<file path="src/rtl/multicycle_control_unit.sv">
// Multicycle ARM-subset control unit: FETCH/DECODE/EXECUTE/MEM/WB sequencer,
// ALU decoder, condition check and NZCV flags register.
module multicycle_control_unit #(
    parameter int unsigned ALUCTRL_W   = 2,
    parameter bit          COND_FULL   = 1'b1,
    parameter bit          SUPPORT_CMP = 1'b1
) (
    input  logic                 clk,
    input  logic                 rst,
    input  logic [3:0]           Rd,
    input  logic [1:0]           Op,
    input  logic [5:0]           Funct,
    input  logic [3:0]           Cond,
    input  logic [3:0]           ALUFlags,
    output logic                 PCWrite,
    output logic                 AdrSrc,
    output logic                 MemWrite,
    output logic                 IRWrite,
    output logic                 RegWrite,
    output logic [1:0]           ResultSrc,
    output logic [1:0]           ALUSrcA,
    output logic [1:0]           ALUSrcB,
    output logic [1:0]           ImmSrc,
    output logic [1:0]           RegSrc,
    output logic [ALUCTRL_W-1:0] ALUControl,
    output logic [3:0]           State
);

    typedef enum logic [3:0] {
        S_FETCH    = 4'd0,
        S_DECODE   = 4'd1,
        S_MEMADR   = 4'd2,
        S_MEMREAD  = 4'd3,
        S_MEMWB    = 4'd4,
        S_MEMWRITE = 4'd5,
        S_EXECUTER = 4'd6,
        S_EXECUTEI = 4'd7,
        S_ALUWB    = 4'd8,
        S_BRANCH   = 4'd9
    } state_t;

    state_t               state_q, state_d, out_state;
    logic [3:0]           flags_q, flags_d;
    logic                 condexr_q, condexr_d;
    logic                 condex;
    logic [ALUCTRL_W-1:0] alu_dec;
    logic                 nowrite;
    logic [1:0]           flagw;
    logic                 regw, memw, nextpc, branch, is_exec;

    always_ff @(posedge clk) begin
        if (rst) begin
            state_q   <= S_FETCH;
            flags_q   <= '0;
            condexr_q <= 1'b0;
        end else begin
            state_q   <= state_d;
            flags_q   <= flags_d;
            condexr_q <= condexr_d;
        end
    end

    always_comb begin
        state_d = S_FETCH;
        case (state_q)
            S_FETCH:    state_d = S_DECODE;
            S_DECODE: begin
                case (Op)
                    2'b01:   state_d = S_MEMADR;
                    2'b00:   state_d = Funct[5] ? S_EXECUTEI : S_EXECUTER;
                    2'b10:   state_d = S_BRANCH;
                    default: state_d = S_FETCH;
                endcase
            end
            S_MEMADR:   state_d = Funct[0] ? S_MEMREAD : S_MEMWRITE;
            S_MEMREAD:  state_d = S_MEMWB;
            S_EXECUTER: state_d = S_ALUWB;
            S_EXECUTEI: state_d = S_ALUWB;
            default:    state_d = S_FETCH;
        endcase
    end

    always_comb begin
        logic n, z, c, v;
        {n, z, c, v} = flags_q;
        condex = 1'b0;
        case (Cond)
            4'b0000: condex = z;
            4'b0001: condex = ~z;
            4'b0010: condex = COND_FULL & c;
            4'b0011: condex = COND_FULL & ~c;
            4'b0100: condex = COND_FULL & n;
            4'b0101: condex = COND_FULL & ~n;
            4'b0110: condex = COND_FULL & v;
            4'b0111: condex = COND_FULL & ~v;
            4'b1000: condex = COND_FULL & c & ~z;
            4'b1001: condex = COND_FULL & (~c | z);
            4'b1010: condex = COND_FULL & (n == v);
            4'b1011: condex = COND_FULL & (n != v);
            4'b1100: condex = COND_FULL & ~z & (n == v);
            4'b1101: condex = COND_FULL & (z | (n != v));
            default: condex = 1'b1;
        endcase
    end

    // Predication is latched in DECODE so the instruction's own flag update can't gate it.
    assign condexr_d = (state_q == S_DECODE) ? condex : condexr_q;
    assign is_exec   = (state_q == S_EXECUTER) || (state_q == S_EXECUTEI);

    always_comb begin
        flags_d = flags_q;
        if (is_exec && condexr_q) begin
            if (flagw[1]) flags_d[3:2] = ALUFlags[3:2];
            if (flagw[0]) flags_d[1:0] = ALUFlags[1:0];
        end
    end

    always_comb begin
        alu_dec = '0;
        nowrite = 1'b1;
        flagw   = 2'b00;
        case (Funct[4:1])
            4'b0100: begin alu_dec = ALUCTRL_W'(0); nowrite = 1'b0; flagw = {2{Funct[0]}}; end
            4'b0010: begin alu_dec = ALUCTRL_W'(1); nowrite = 1'b0; flagw = {2{Funct[0]}}; end
            4'b0000: begin alu_dec = ALUCTRL_W'(2); nowrite = 1'b0; flagw = {Funct[0], 1'b0}; end
            4'b1100: begin alu_dec = ALUCTRL_W'(3); nowrite = 1'b0; flagw = {Funct[0], 1'b0}; end
            4'b0001: if (ALUCTRL_W >= 3) begin
                alu_dec = ALUCTRL_W'(4); nowrite = 1'b0; flagw = {Funct[0], 1'b0};
            end
            4'b1010: if (SUPPORT_CMP) begin
                alu_dec = ALUCTRL_W'(1); nowrite = 1'b1; flagw = 2'b11;
            end
            default: ;
        endcase
    end

    // Reset decodes as FETCH so the mux selects settle while enables are held low.
    assign out_state = rst ? S_FETCH : state_q;

    always_comb begin
        regw       = 1'b0;
        memw       = 1'b0;
        nextpc     = 1'b0;
        branch     = 1'b0;
        IRWrite    = 1'b0;
        AdrSrc     = 1'b0;
        ResultSrc  = 2'b00;
        ALUSrcA    = 2'b00;
        ALUSrcB    = 2'b00;
        ALUControl = '0;
        case (out_state)
            S_FETCH: begin
                IRWrite = 1'b1; nextpc = 1'b1;
                ALUSrcA = 2'b01; ALUSrcB = 2'b10; ResultSrc = 2'b10;
            end
            S_DECODE: begin
                ALUSrcA = 2'b01; ALUSrcB = 2'b10; ResultSrc = 2'b10;
            end
            S_MEMADR:   ALUSrcB = 2'b01;
            S_MEMREAD:  AdrSrc = 1'b1;
            S_MEMWB:    begin ResultSrc = 2'b01; regw = 1'b1; end
            S_MEMWRITE: begin AdrSrc = 1'b1; memw = 1'b1; end
            S_EXECUTER: ALUControl = alu_dec;
            S_EXECUTEI: begin ALUSrcB = 2'b01; ALUControl = alu_dec; end
            S_ALUWB:    regw = ~nowrite;
            S_BRANCH: begin
                ALUSrcB = 2'b01; ResultSrc = 2'b10; branch = 1'b1;
            end
            default: ;
        endcase
        if (rst) IRWrite = 1'b0;
    end

    assign RegWrite = ~rst & regw & condexr_q & (Rd != 4'd15);
    assign MemWrite = ~rst & memw & condexr_q;
    assign PCWrite  = ~rst & (nextpc | (branch & condexr_q) |
                              (regw & condexr_q & (Rd == 4'd15)));
    assign ImmSrc   = Op;
    assign RegSrc   = {Op == 2'b01, Op == 2'b10};
    assign State    = state_q;

endmodule

</file>
<file path="config.mk">
export PLATFORM = ihp-sg13g2
export DESIGN_NAME = multicycle_control_unit
export DESIGN_NICKNAME = d
export VERILOG_FILES = /design/src/rtl/multicycle_control_unit.sv
export SDC_FILE = /design/constraint.sdc
export NUM_CORES = 1
export LEC_CHECK = 0
export BUFFER_PORTS_ARGS = -buffer_cell sg13g2_buf_2
export CAP_MARGIN = 20
export CORE_AREA = 20 20 83 86
export CTS_CLUSTER_DIAMETER = 60
export DETAILED_ROUTE_END_ITERATION = 16
export DIE_AREA = 0 0 103 106
export HOLD_SLACK_MARGIN = 0.03
export PLACE_DENSITY = 0.79
export RECOVER_POWER = 50
export SLEW_MARGIN = 5
export SYNTH_ARGS = -nofsm -noshare
export SYNTH_HDL_FRONTEND = slang
export SYNTH_SLANG_ARGS = --single-unit
</file>
<file path="constraint.sdc">
create_clock -name clk -period 2.7 [get_ports clk]
set_input_delay 0.135 -clock clk [delete_from_list [all_inputs] [get_ports clk]]
set_output_delay 0.135 -clock clk [all_outputs]
set_load 0.02 [all_outputs]
</file>
==> key figures, run 1 <==
Timing
  – # setup viols final: 0
  – FMAX: 807 MHz
  – Max-fanout violation count: 0
  – Final hold vios: 0
  – Minimum clock period: 1.24 ns
  – Clock skew: 0.00114 ns
  – Fin crit share: 0.459
  – Slew headroom: 0.921
  – Final Max Tran Viols: 0
  – Slew @ Worst Pin: 0.199 ns
  – RSZ-0062 raised after global routing: no
  – Post-route setup TNS: 0 ns

Setup path
  – Worst r2r dst: flags_q[2]
  – Arrival time at the worst endpoint: 1.10 ns
  – R2R cell count: 5
  – CP max FO: 8
  – R2R setup slack: 1.56 ns
  – Crit Reg-Reg Startpoint: State[1]
  – Worst Path Required: 2.57 ns
  – Crit end category: output pin
  – Critical path type: reg2out
  – CP startpoint kind: flip-flop

Finish
  – Footprint of the multi-input gates: 1020 µm²
  – Filler instances: 247
  – FF/Latch Area: 441 µm²
  – NumNets Final: 195
  – Final Cell Area: 2000 µm²
  – Ant diodes: 0
  – Share of cells above drive strength 1: 0.221
  – Area grow syn2layout: 21.3%
  – Final core utilization: 0.529

Route
  – DRT Pass-1 Iters: 4
  – Routed length per instance: 22.5 µm
  – Via count: 951
  – Vias per cell: 5.53
  – Post-route antenna net violation count: 0
  – # DRC: 0
  – Initial drt markers: 77
  – Final WL: 3870 µm

Global routing
  – Tot GR Track Use: 0.0491
  – Initial antenna violation count: 0
  – Largest net degree at the start of global routing: 9
  – Congestion Overflow GR: 0
  – First-pass GRT wire length: 5960 µm
  – Vias in the first global route: 915

Synth
  – Top-count cell post-synth: nor2b_1
  – FF+latch count, synth: 9
  – Post-Syn Area: 1650 µm²
  – Commonest cells post-synth: nor2b_1, dfrbpq_1, nand2b_1, nor2_1
  – Count of different cell masters after synthesis: 30
  – Syn_area_per_cell: 13.5 µm²
  – Dominant cell type by area after synthesis: dfrbpq_1
  – Main synth FF type: dfrbpq_1
  – Mapped Cells: 122
  – Yosys warnings: 1
  – Post-synth top area share: 0.268
  – Top area cells in the synthesized netlist: dfrbpq_1, nor2b_1, mux2_1
  – Sequential area share after synthesis: 0.268

Floorplan
  – Width of the die: 103 µm
  – Number of well taps: 0
  – Core ar.: 3770 µm²
  – Site row count: 16
  – Starting Density: 0.437
  – Die Y: 106 µm
  – DIE AREA: 10,900 µm²
  – Ports: 43

Clocking
  – Longest Clk Path Bufs: 2
  – Clk sink count: 9
  – H-Tree Depth: 1
  – Hold_buf cts: 0
  – TritonCTS clock tree: built
  – CTS root buffer: buf_2
  – CTS buffer count: 3
  – Post-CTS setup buffers: 0
  – Worst-path clk slew: 0.06 ns
  – Later-pin clock latency in the skew report: 0.16 ns
  – Post-CTS resize count: 0

Power
  – Leak: 114 nW
  – PwrDens: 164 nW/µm²
  – Overall power: 0.327 mW
  – VDD IR max: 3.86 mV

Placed design
  – Placer's final routability congestion estimate: 0.550
  – Dpl hpwl: 3320 µm
  – Port Buf Inserts: 41
  – Placed cell area: 1980 µm²

Status
  – Outcome: finished clean

Worst hold path
  – Hold_sp: Funct[0]
  – Hold-critical path depth: 3
  – Min-Delay Endpoint: State[2]
  – Hold Path Class: in2reg

Run
  – Max cap viols: 0
-- through the flow --
stage,instances,setup slack [ns],hold WS [ns]
global route,172,1.37,0.209
detailed placement,168,1.58,0.352
floorplan,130,1.56,0.271
CTS,172,1.46,0.199
global placement,168,1.69,0.346
finish,172,1.46,0.203
-- layout make-up --
| cell class | instances | area share |
|---|---|---|
| Inverter | 4 | 0.0109 |
| Clock inverter | 1 | 0.00272 |
| Clock buffer | 3 | 0.0136 |
| Tie cell | 10 | 0.0363 |
| Timing Repair Buffer | 48 | 0.204 |
| Sequential cell | 9 | 0.221 |
| Multi-Input combinational cell | 97 | 0.511 |
-- sequential cells by signal, indices dropped and copies added, names as in the netlist --
| register | cells |
|---|---|
| State | 4 |
| condexr_q | 1 |
| flags_q | 4 |
-- worst max-delay path, stage by stage, from the launching register on --
cell and delay, ns:
dfrbpq_1 0.26, buf_1 0.19, nand2_1 0.13, a21oi_1 0.10
nand2_1 0.06, a21oi_1 0.09, buf_2 0.11
-- per-layer routing --
metal / wire length, µm / track usage
Metal4: 113 / 0
Metal5: 0 / 0
Metal3: 1500 / 0.0645
Metal2: 2260 / 0.144
-- placed cells by master, fill, tap and decap left out --
master	synthesis	layout
nor3_1	3	3
a21o_1	1	1
nor2_1	9	9
xor2_1	2	2
and2_1	2	2
nand2_1	5	5
buf_1	8	15
buf_2	0	36
or2_1	1	1
nand3_1	1	1
nor4_2	1	1
a21oi_1	8	8
and3_1	1	1
tiehi	1	9
dfrbpq_1	9	9
a22oi_1	5	5
inv_1	4	5
o21ai_1	6	6
nand3b_1	4	4
tielo	1	1
nor4_1	4	4
nand2b_1	9	9
xnor2_1	5	5
a221oi_1	1	1
nor2b_2	1	1
nand4_1	2	2
mux2_1	6	6
nor2b_1	18	18
or4_1	1	1
and4_1	1	1
-- power by group --
part           internal, mW  switching [mW]  total (mW)
Clock                0.0233          0.0320      0.0554
Combinational        0.0362          0.0457      0.0820
Sequential            0.186         0.00390       0.190
Total                 0.245          0.0816       0.327
-- cell families (layout without fill, tap and decap cells) --
family                 count (synthesis)  count (layout)  synth area share
AND/OR/NAND/NOR                       63              63             0.366
AO/OA/AOI/OAI                         21              21             0.127
buffers and inverters                 14              56             0.104
flip-flops                             9               9             0.268
XOR/XNOR                               7               7            0.0617
multiplexers                           6               6            0.0661
other                                  2              10           0.00881
-- how the worst max path moves through the flow --
stage	startpoint	endpoint	slack [ns]	cells past startpoint
after detailed placement	State[1]	flags_q[3]	1.58	5
final	State[0]	PCWrite	1.46	6
after CTS	State[1]	ALUSrcB[0]	1.46	6
after global placement	State[1]	flags_q[3]	1.69	5
after floorplan	State[2]	flags_q[3]	1.56	6
after global routing	State[0]	PCWrite	1.37	6
(Power assumes the default switching activity.)
==> inputs of run 2 (changes only) <==
clock period = 1.2 ns   (was 2.7 ns; I/O delays follow)
==> key figures, run 2 (synthesized netlist as in run 1, its figures left out) <==
Status
  – Outcome: finished clean

Power
  – Combinational group share of total power: 0.256
  – VDD IR max: 4.82 mV
  – Net Sw Power: 0.183 mW
  – PwrDens: 367 nW/µm²
  – Sw Ratio: 0.248
  – Leak: 112 nW
  – Internal power: 0.554 mW
  – Sequential power share: 0.578
  – Clock power frac: 0.166

Floorplan
  – Core ar.: 3770 µm²
  – Number of well taps: 0
  – Ports: 43
  – DIE AREA: 10,900 µm²
  – Width of the die: 103 µm
  – Starting Density: 0.437
  – Die Y: 106 µm
  – Site row count: 16

Clocking
  – Post-CTS setup buffers: 0
  – H-Tree Depth: 1
  – TritonCTS clock tree: built
  – CTS buffer count: 3
  – Post-CTS resize count: 0
  – Later-pin clock latency in the skew report: 0.17 ns
  – CTS root buffer: buf_2
  – Worst-path clk slew: 0.06 ns
  – Clk sink count: 9
  – Hold_buf cts: 0
  – Longest Clk Path Bufs: 2

Setup path
  – Crit end category: output pin
  – Arrival time at the worst endpoint: 1.07 ns
  – Worst r2r dst: flags_q[3]
  – CP startpoint kind: flip-flop
  – R2R cell count: 5
  – R2R setup slack: 0.17 ns
  – Worst Path Required: 1.14 ns
  – Crit Reg-Reg Startpoint: State[2]
  – CP max FO: 8
  – Critical path type: reg2out

Timing
  – Slew headroom: 0.925
  – Slew @ Worst Pin: 0.189 ns
  – Final hold vios: 0
  – Max-fanout violation count: 0
  – Post-route setup TNS: 0 ns
  – Final Max Tran Viols: 0
  – FMAX: 885 MHz
  – Fin crit share: 0.942
  – # setup viols final: 0
  – Clock skew: 0.00633 ns
  – Fin worst setup slack: 0.0700 ns
  – Minimum clock period: 1.13 ns
  – RSZ-0062 raised after global routing: no

Placed design
  – Dpl hpwl: 3230 µm
  – Port Buf Inserts: 41
  – Placer's final routability congestion estimate: 0.549
  – Dpl ws: 0.186 ns

Finish
  – FF/Latch Area: 441 µm²
  – NumNets Final: 196
  – Filler instances: 252
  – Area grow syn2layout: 21.7%
  – Commonest non-fill, non-tap cell in the layout: buf_2
  – Footprint of the multi-input gates: 1020 µm²
  – Ant diodes: 0
  – Share of cells above drive strength 1: 0.220
  – Most frequent cells in the layout: buf_2, nor2b_1, buf_1

Run
  – Max cap viols: 0

Global routing
  – Vias in the first global route: 959
  – Congestion Overflow GR: 0
  – Largest net degree at the start of global routing: 9
  – First-pass GRT wire length: 5940 µm
  – Initial antenna violation count: 0
  – Tot GR Track Use: 0.0498

Worst hold path
  – Hold Path Class: in2reg
  – Hold_sp: Funct[0]
  – Min-Delay Endpoint: State[2]
  – Hold-critical path depth: 3

Route
  – Vias per cell: 5.62
  – # DRC: 0
  – Via count: 973
  – Initial drt markers: 75
  – Routed length per instance: 22.3 µm
  – Post-route antenna net violation count: 0
  – Final WL: 3860 µm
  – DRT Pass-1 Iters: 4
-- run 2: power by group through the flow --
stage	clock network, mW	registers (mW)	logic [mW]
global placement	0	0.432	0.184
finish	0.122	0.426	0.188
global route	0.142	0.425	0.207
floorplan	0	0.437	0.121
CTS	0.126	0.425	0.192
detailed placement	0	0.432	0.190
-- run 2: critical path: stages (launching register included) --
cell and delay (ns):
dfrbpq_1 0.19, buf_1 0.15, nor2_1 0.15, and2_1 0.15
a22oi_1 0.09, nor2_1 0.07, buf_2 0.11
-- run 2: worst max-delay path by stage --
stage | startpoint | to | slack, ns | cells after the start
final | State[2] | ALUSrcB[0] | 0.07 | 6
after global placement | State[2] | flags_q[2] | 0.22 | 5
after global routing | State[2] | ALUSrcB[0] | 0.009 | 6
after detailed placement | State[2] | flags_q[3] | 0.19 | 5
after floorplan | State[2] | flags_q[3] | 0.06 | 6
after CTS | State[1] | AdrSrc | 0.06 | 5
-- run 2: metal layers --
metal | GRT usage | wire length [µm] | vias up
Metal5 | 0 | 0 | -
Metal4 | 0 | 130 | 0
Metal3 | 0.0698 | 1560 | 24
Metal2 | 0.140 | 2170 | 437
Metal1 | - | - | 512
-- run 2: cell type report --
| class | count | area share |
|---|---|---|
| clock buffers | 3 | 0.0136 |
| tie cells | 10 | 0.0362 |
| inverters | 4 | 0.0109 |
| multi-input cells | 97 | 0.510 |
| clock inverters | 1 | 0.00271 |
| repair buffers | 49 | 0.207 |
| flip-flops and latches | 9 | 0.220 |
-- run 2: stage by stage --
step	total power, mW	util	instance area (µm²)	instances	hold WS [ns]
after floorplan	0.558	-	1710	130	0.176
after global placement	0.616	0.526	1990	169	0.294
after detailed placement	0.622	0.526	1990	169	0.293
final	0.736	0.531	2000	173	0.117
after global routing	0.774	0.531	2000	173	0.107
after CTS	0.743	0.535	2020	173	0.110
==> inputs of run 3 (changes only) <==
CELL_PAD_IN_SITES_DETAIL_PLACEMENT = 2   (was unset)
CELL_PAD_IN_SITES_GLOBAL_PLACEMENT = 2   (was unset)
CORE_AREA = unset   (was 20 20 83 86)
CORE_MARGIN = 20   (was unset)
CORE_UTILIZATION = 29   (was unset)
DIE_AREA = unset   (was 0 0 103 106)
PLACE_DENSITY = 0.9   (was 0.79)
SKIP_CTS_REPAIR_TIMING = 1   (was unset)
==> key figures, run 3 (synthesized netlist as in run 1, its figures left out) <==
Timing
  – Post-route setup TNS: 0 ns
  – Final hold vios: 0
  – Slew headroom: 0.928
  – Slew @ Worst Pin: 0.181 ns
  – RSZ-0062 raised after global routing: no
  – # setup viols final: 0
  – Minimum clock period: 1.09 ns
  – Clock skew: 0.000631 ns
  – Fin crit share: 0.908
  – FMAX: 918 MHz
  – Max-fanout violation count: 0
  – WHS: 0.129 ns
  – Final Max Tran Viols: 0

Setup path
  – CP startpoint kind: flip-flop
  – R2R setup slack: 0.11 ns
  – Crit end category: flip-flop
  – Worst r2r dst: flags_q[3]
  – Arrival time at the worst endpoint: 1.14 ns
  – Worst Path Required: 1.25 ns
  – CP max FO: 2
  – R2R cell count: 5
  – Crit Reg-Reg Startpoint: State[1]
  – Critical path type: reg2reg

Power
  – Leak: 210 nW
  – Sw Ratio: 0.244
  – Combinational group share of total power: 0.248
  – Internal power: 0.600 mW
  – Net Sw Power: 0.193 mW
  – Overall power: 0.793 mW
  – Sequential power share: 0.543
  – PwrDens: 388 nW/µm²
  – Clock power frac: 0.209
  – VDD IR max: 6.59 mV

Route
  – # DRC: 0
  – Final WL: 4700 µm
  – Vias per cell: 5.76
  – Post-route antenna net violation count: 0
  – Via count: 997
  – DRT Pass-1 Iters: 4
  – Initial drt markers: 33
  – Routed length per instance: 27.2 µm

Finish
  – Final Cell Area: 2040 µm²
  – Most frequent cells in the layout: buf_2, nor2b_1, buf_1
  – NumNets Final: 196
  – Share of cells above drive strength 1: 0.260
  – Commonest non-fill, non-tap cell in the layout: buf_2
  – Area grow syn2layout: 24.1%
  – Ant diodes: 0
  – Filler instances: 401

Global routing
  – Largest net degree at the start of global routing: 9
  – Congestion Overflow GR: 0
  – Metal3 Use GR: 0.0640
  – Tot GR Track Use: 0.0490
  – Initial antenna violation count: 0
  – Vias in the first global route: 1,095
  – Metal2 Use GR: 0.143
  – First-pass GRT wire length: 7510 µm
  – Metal4 usage: 0
  – Top Usage Layer GRT: Metal2

Clocking
  – Clk sink count: 9
  – Worst-path clk slew: 0.04 ns
  – CTS buffer count: 3
  – Longest Clk Path Bufs: 2
  – TritonCTS clock tree: built
  – Later-pin clock latency in the skew report: 0.17 ns
  – CTS root buffer: buf_4
  – H-Tree Depth: 1

Placed design
  – Port Buf Inserts: 41
  – Placed cell area: 1990 µm²
  – Placer's final routability congestion estimate: 0.541
  – Dpl hpwl: 3950 µm

Floorplan
  – Site row count: 19
  – Number of well taps: 0
  – Die Y: 115 µm
  – DIE AREA: 13,300 µm²
  – Core ar.: 5380 µm²
  – Width of the die: 115 µm
  – Starting Density: 0.306
  – Ports: 43

Worst hold path
  – Min-Delay Endpoint: State[2]
  – Hold-critical path depth: 3
  – Hold_sp: Funct[0]
  – Hold Path Class: in2reg

Status
  – Outcome: finished clean

Run
  – Max cap viols: 0
## run 3: worst max-delay path by stage
stage                      end  cells past startpoint  slack (ns)  startpoint
floorplan           flags_q[3]                      6        0.06    State[2]
CTS                 ALUSrcB[0]                      6       -0.03    State[2]
global route           PCWrite                      6        0.01    State[3]
finish              flags_q[3]                      5        0.11    State[1]
detailed placement  flags_q[3]                      5        0.14    State[1]
global placement    flags_q[3]                      5        0.22    State[2]
## run 3: worst max-delay path: stages, from the launching register on
cell      delay [ns]
dfrbpq_1        0.20
nor2b_1         0.15
nand3_1         0.15
nor4_2          0.19
mux2_1          0.20
nor2b_1         0.08
## run 3: area by class of cell
| cell class | count | area [µm²] | area share |
|---|---|---|---|
| multi-input combinational | 97 | 1040 | 0.507 |
| timing repair buffer | 49 | 423 | 0.207 |
| clock buffer | 3 | 43.5 | 0.0213 |
| sequential | 9 | 443 | 0.217 |
| inverter | 4 | 21.8 | 0.0106 |
| tie | 10 | 72.6 | 0.0355 |
| clock inverter | 1 | 5.44 | 0.00266 |
## run 3: power by group through the flow
stage / registers [mW] / clock network, mW / logic, mW
2_1_floorplan: 0.437 / 0 / 0.121
3_3_place_gp: 0.432 / 0 / 0.186
3_5_place_dp: 0.433 / 0 / 0.197
4_1_cts: 0.429 / 0.167 / 0.198
5_1_grt: 0.430 / 0.185 / 0.216
6_report: 0.430 / 0.166 / 0.197
## run 3: stage by stage
step / cells / setup slack [ns] / utilization
after floorplan: 130 / 0.0554 / -
after global placement: 169 / 0.218 / 0.369
after detailed placement: 169 / 0.144 / 0.369
after CTS: 173 / -0.0318 / 0.379
after global routing: 173 / 0.0134 / 0.380
final: 173 / 0.110 / 0.380
## run 3: per-layer routing
layer,vias up,wire (µm)
Metal5,-,0
Metal4,0,15
Metal3,4,1870
Metal2,479,2810
Metal1,514,-
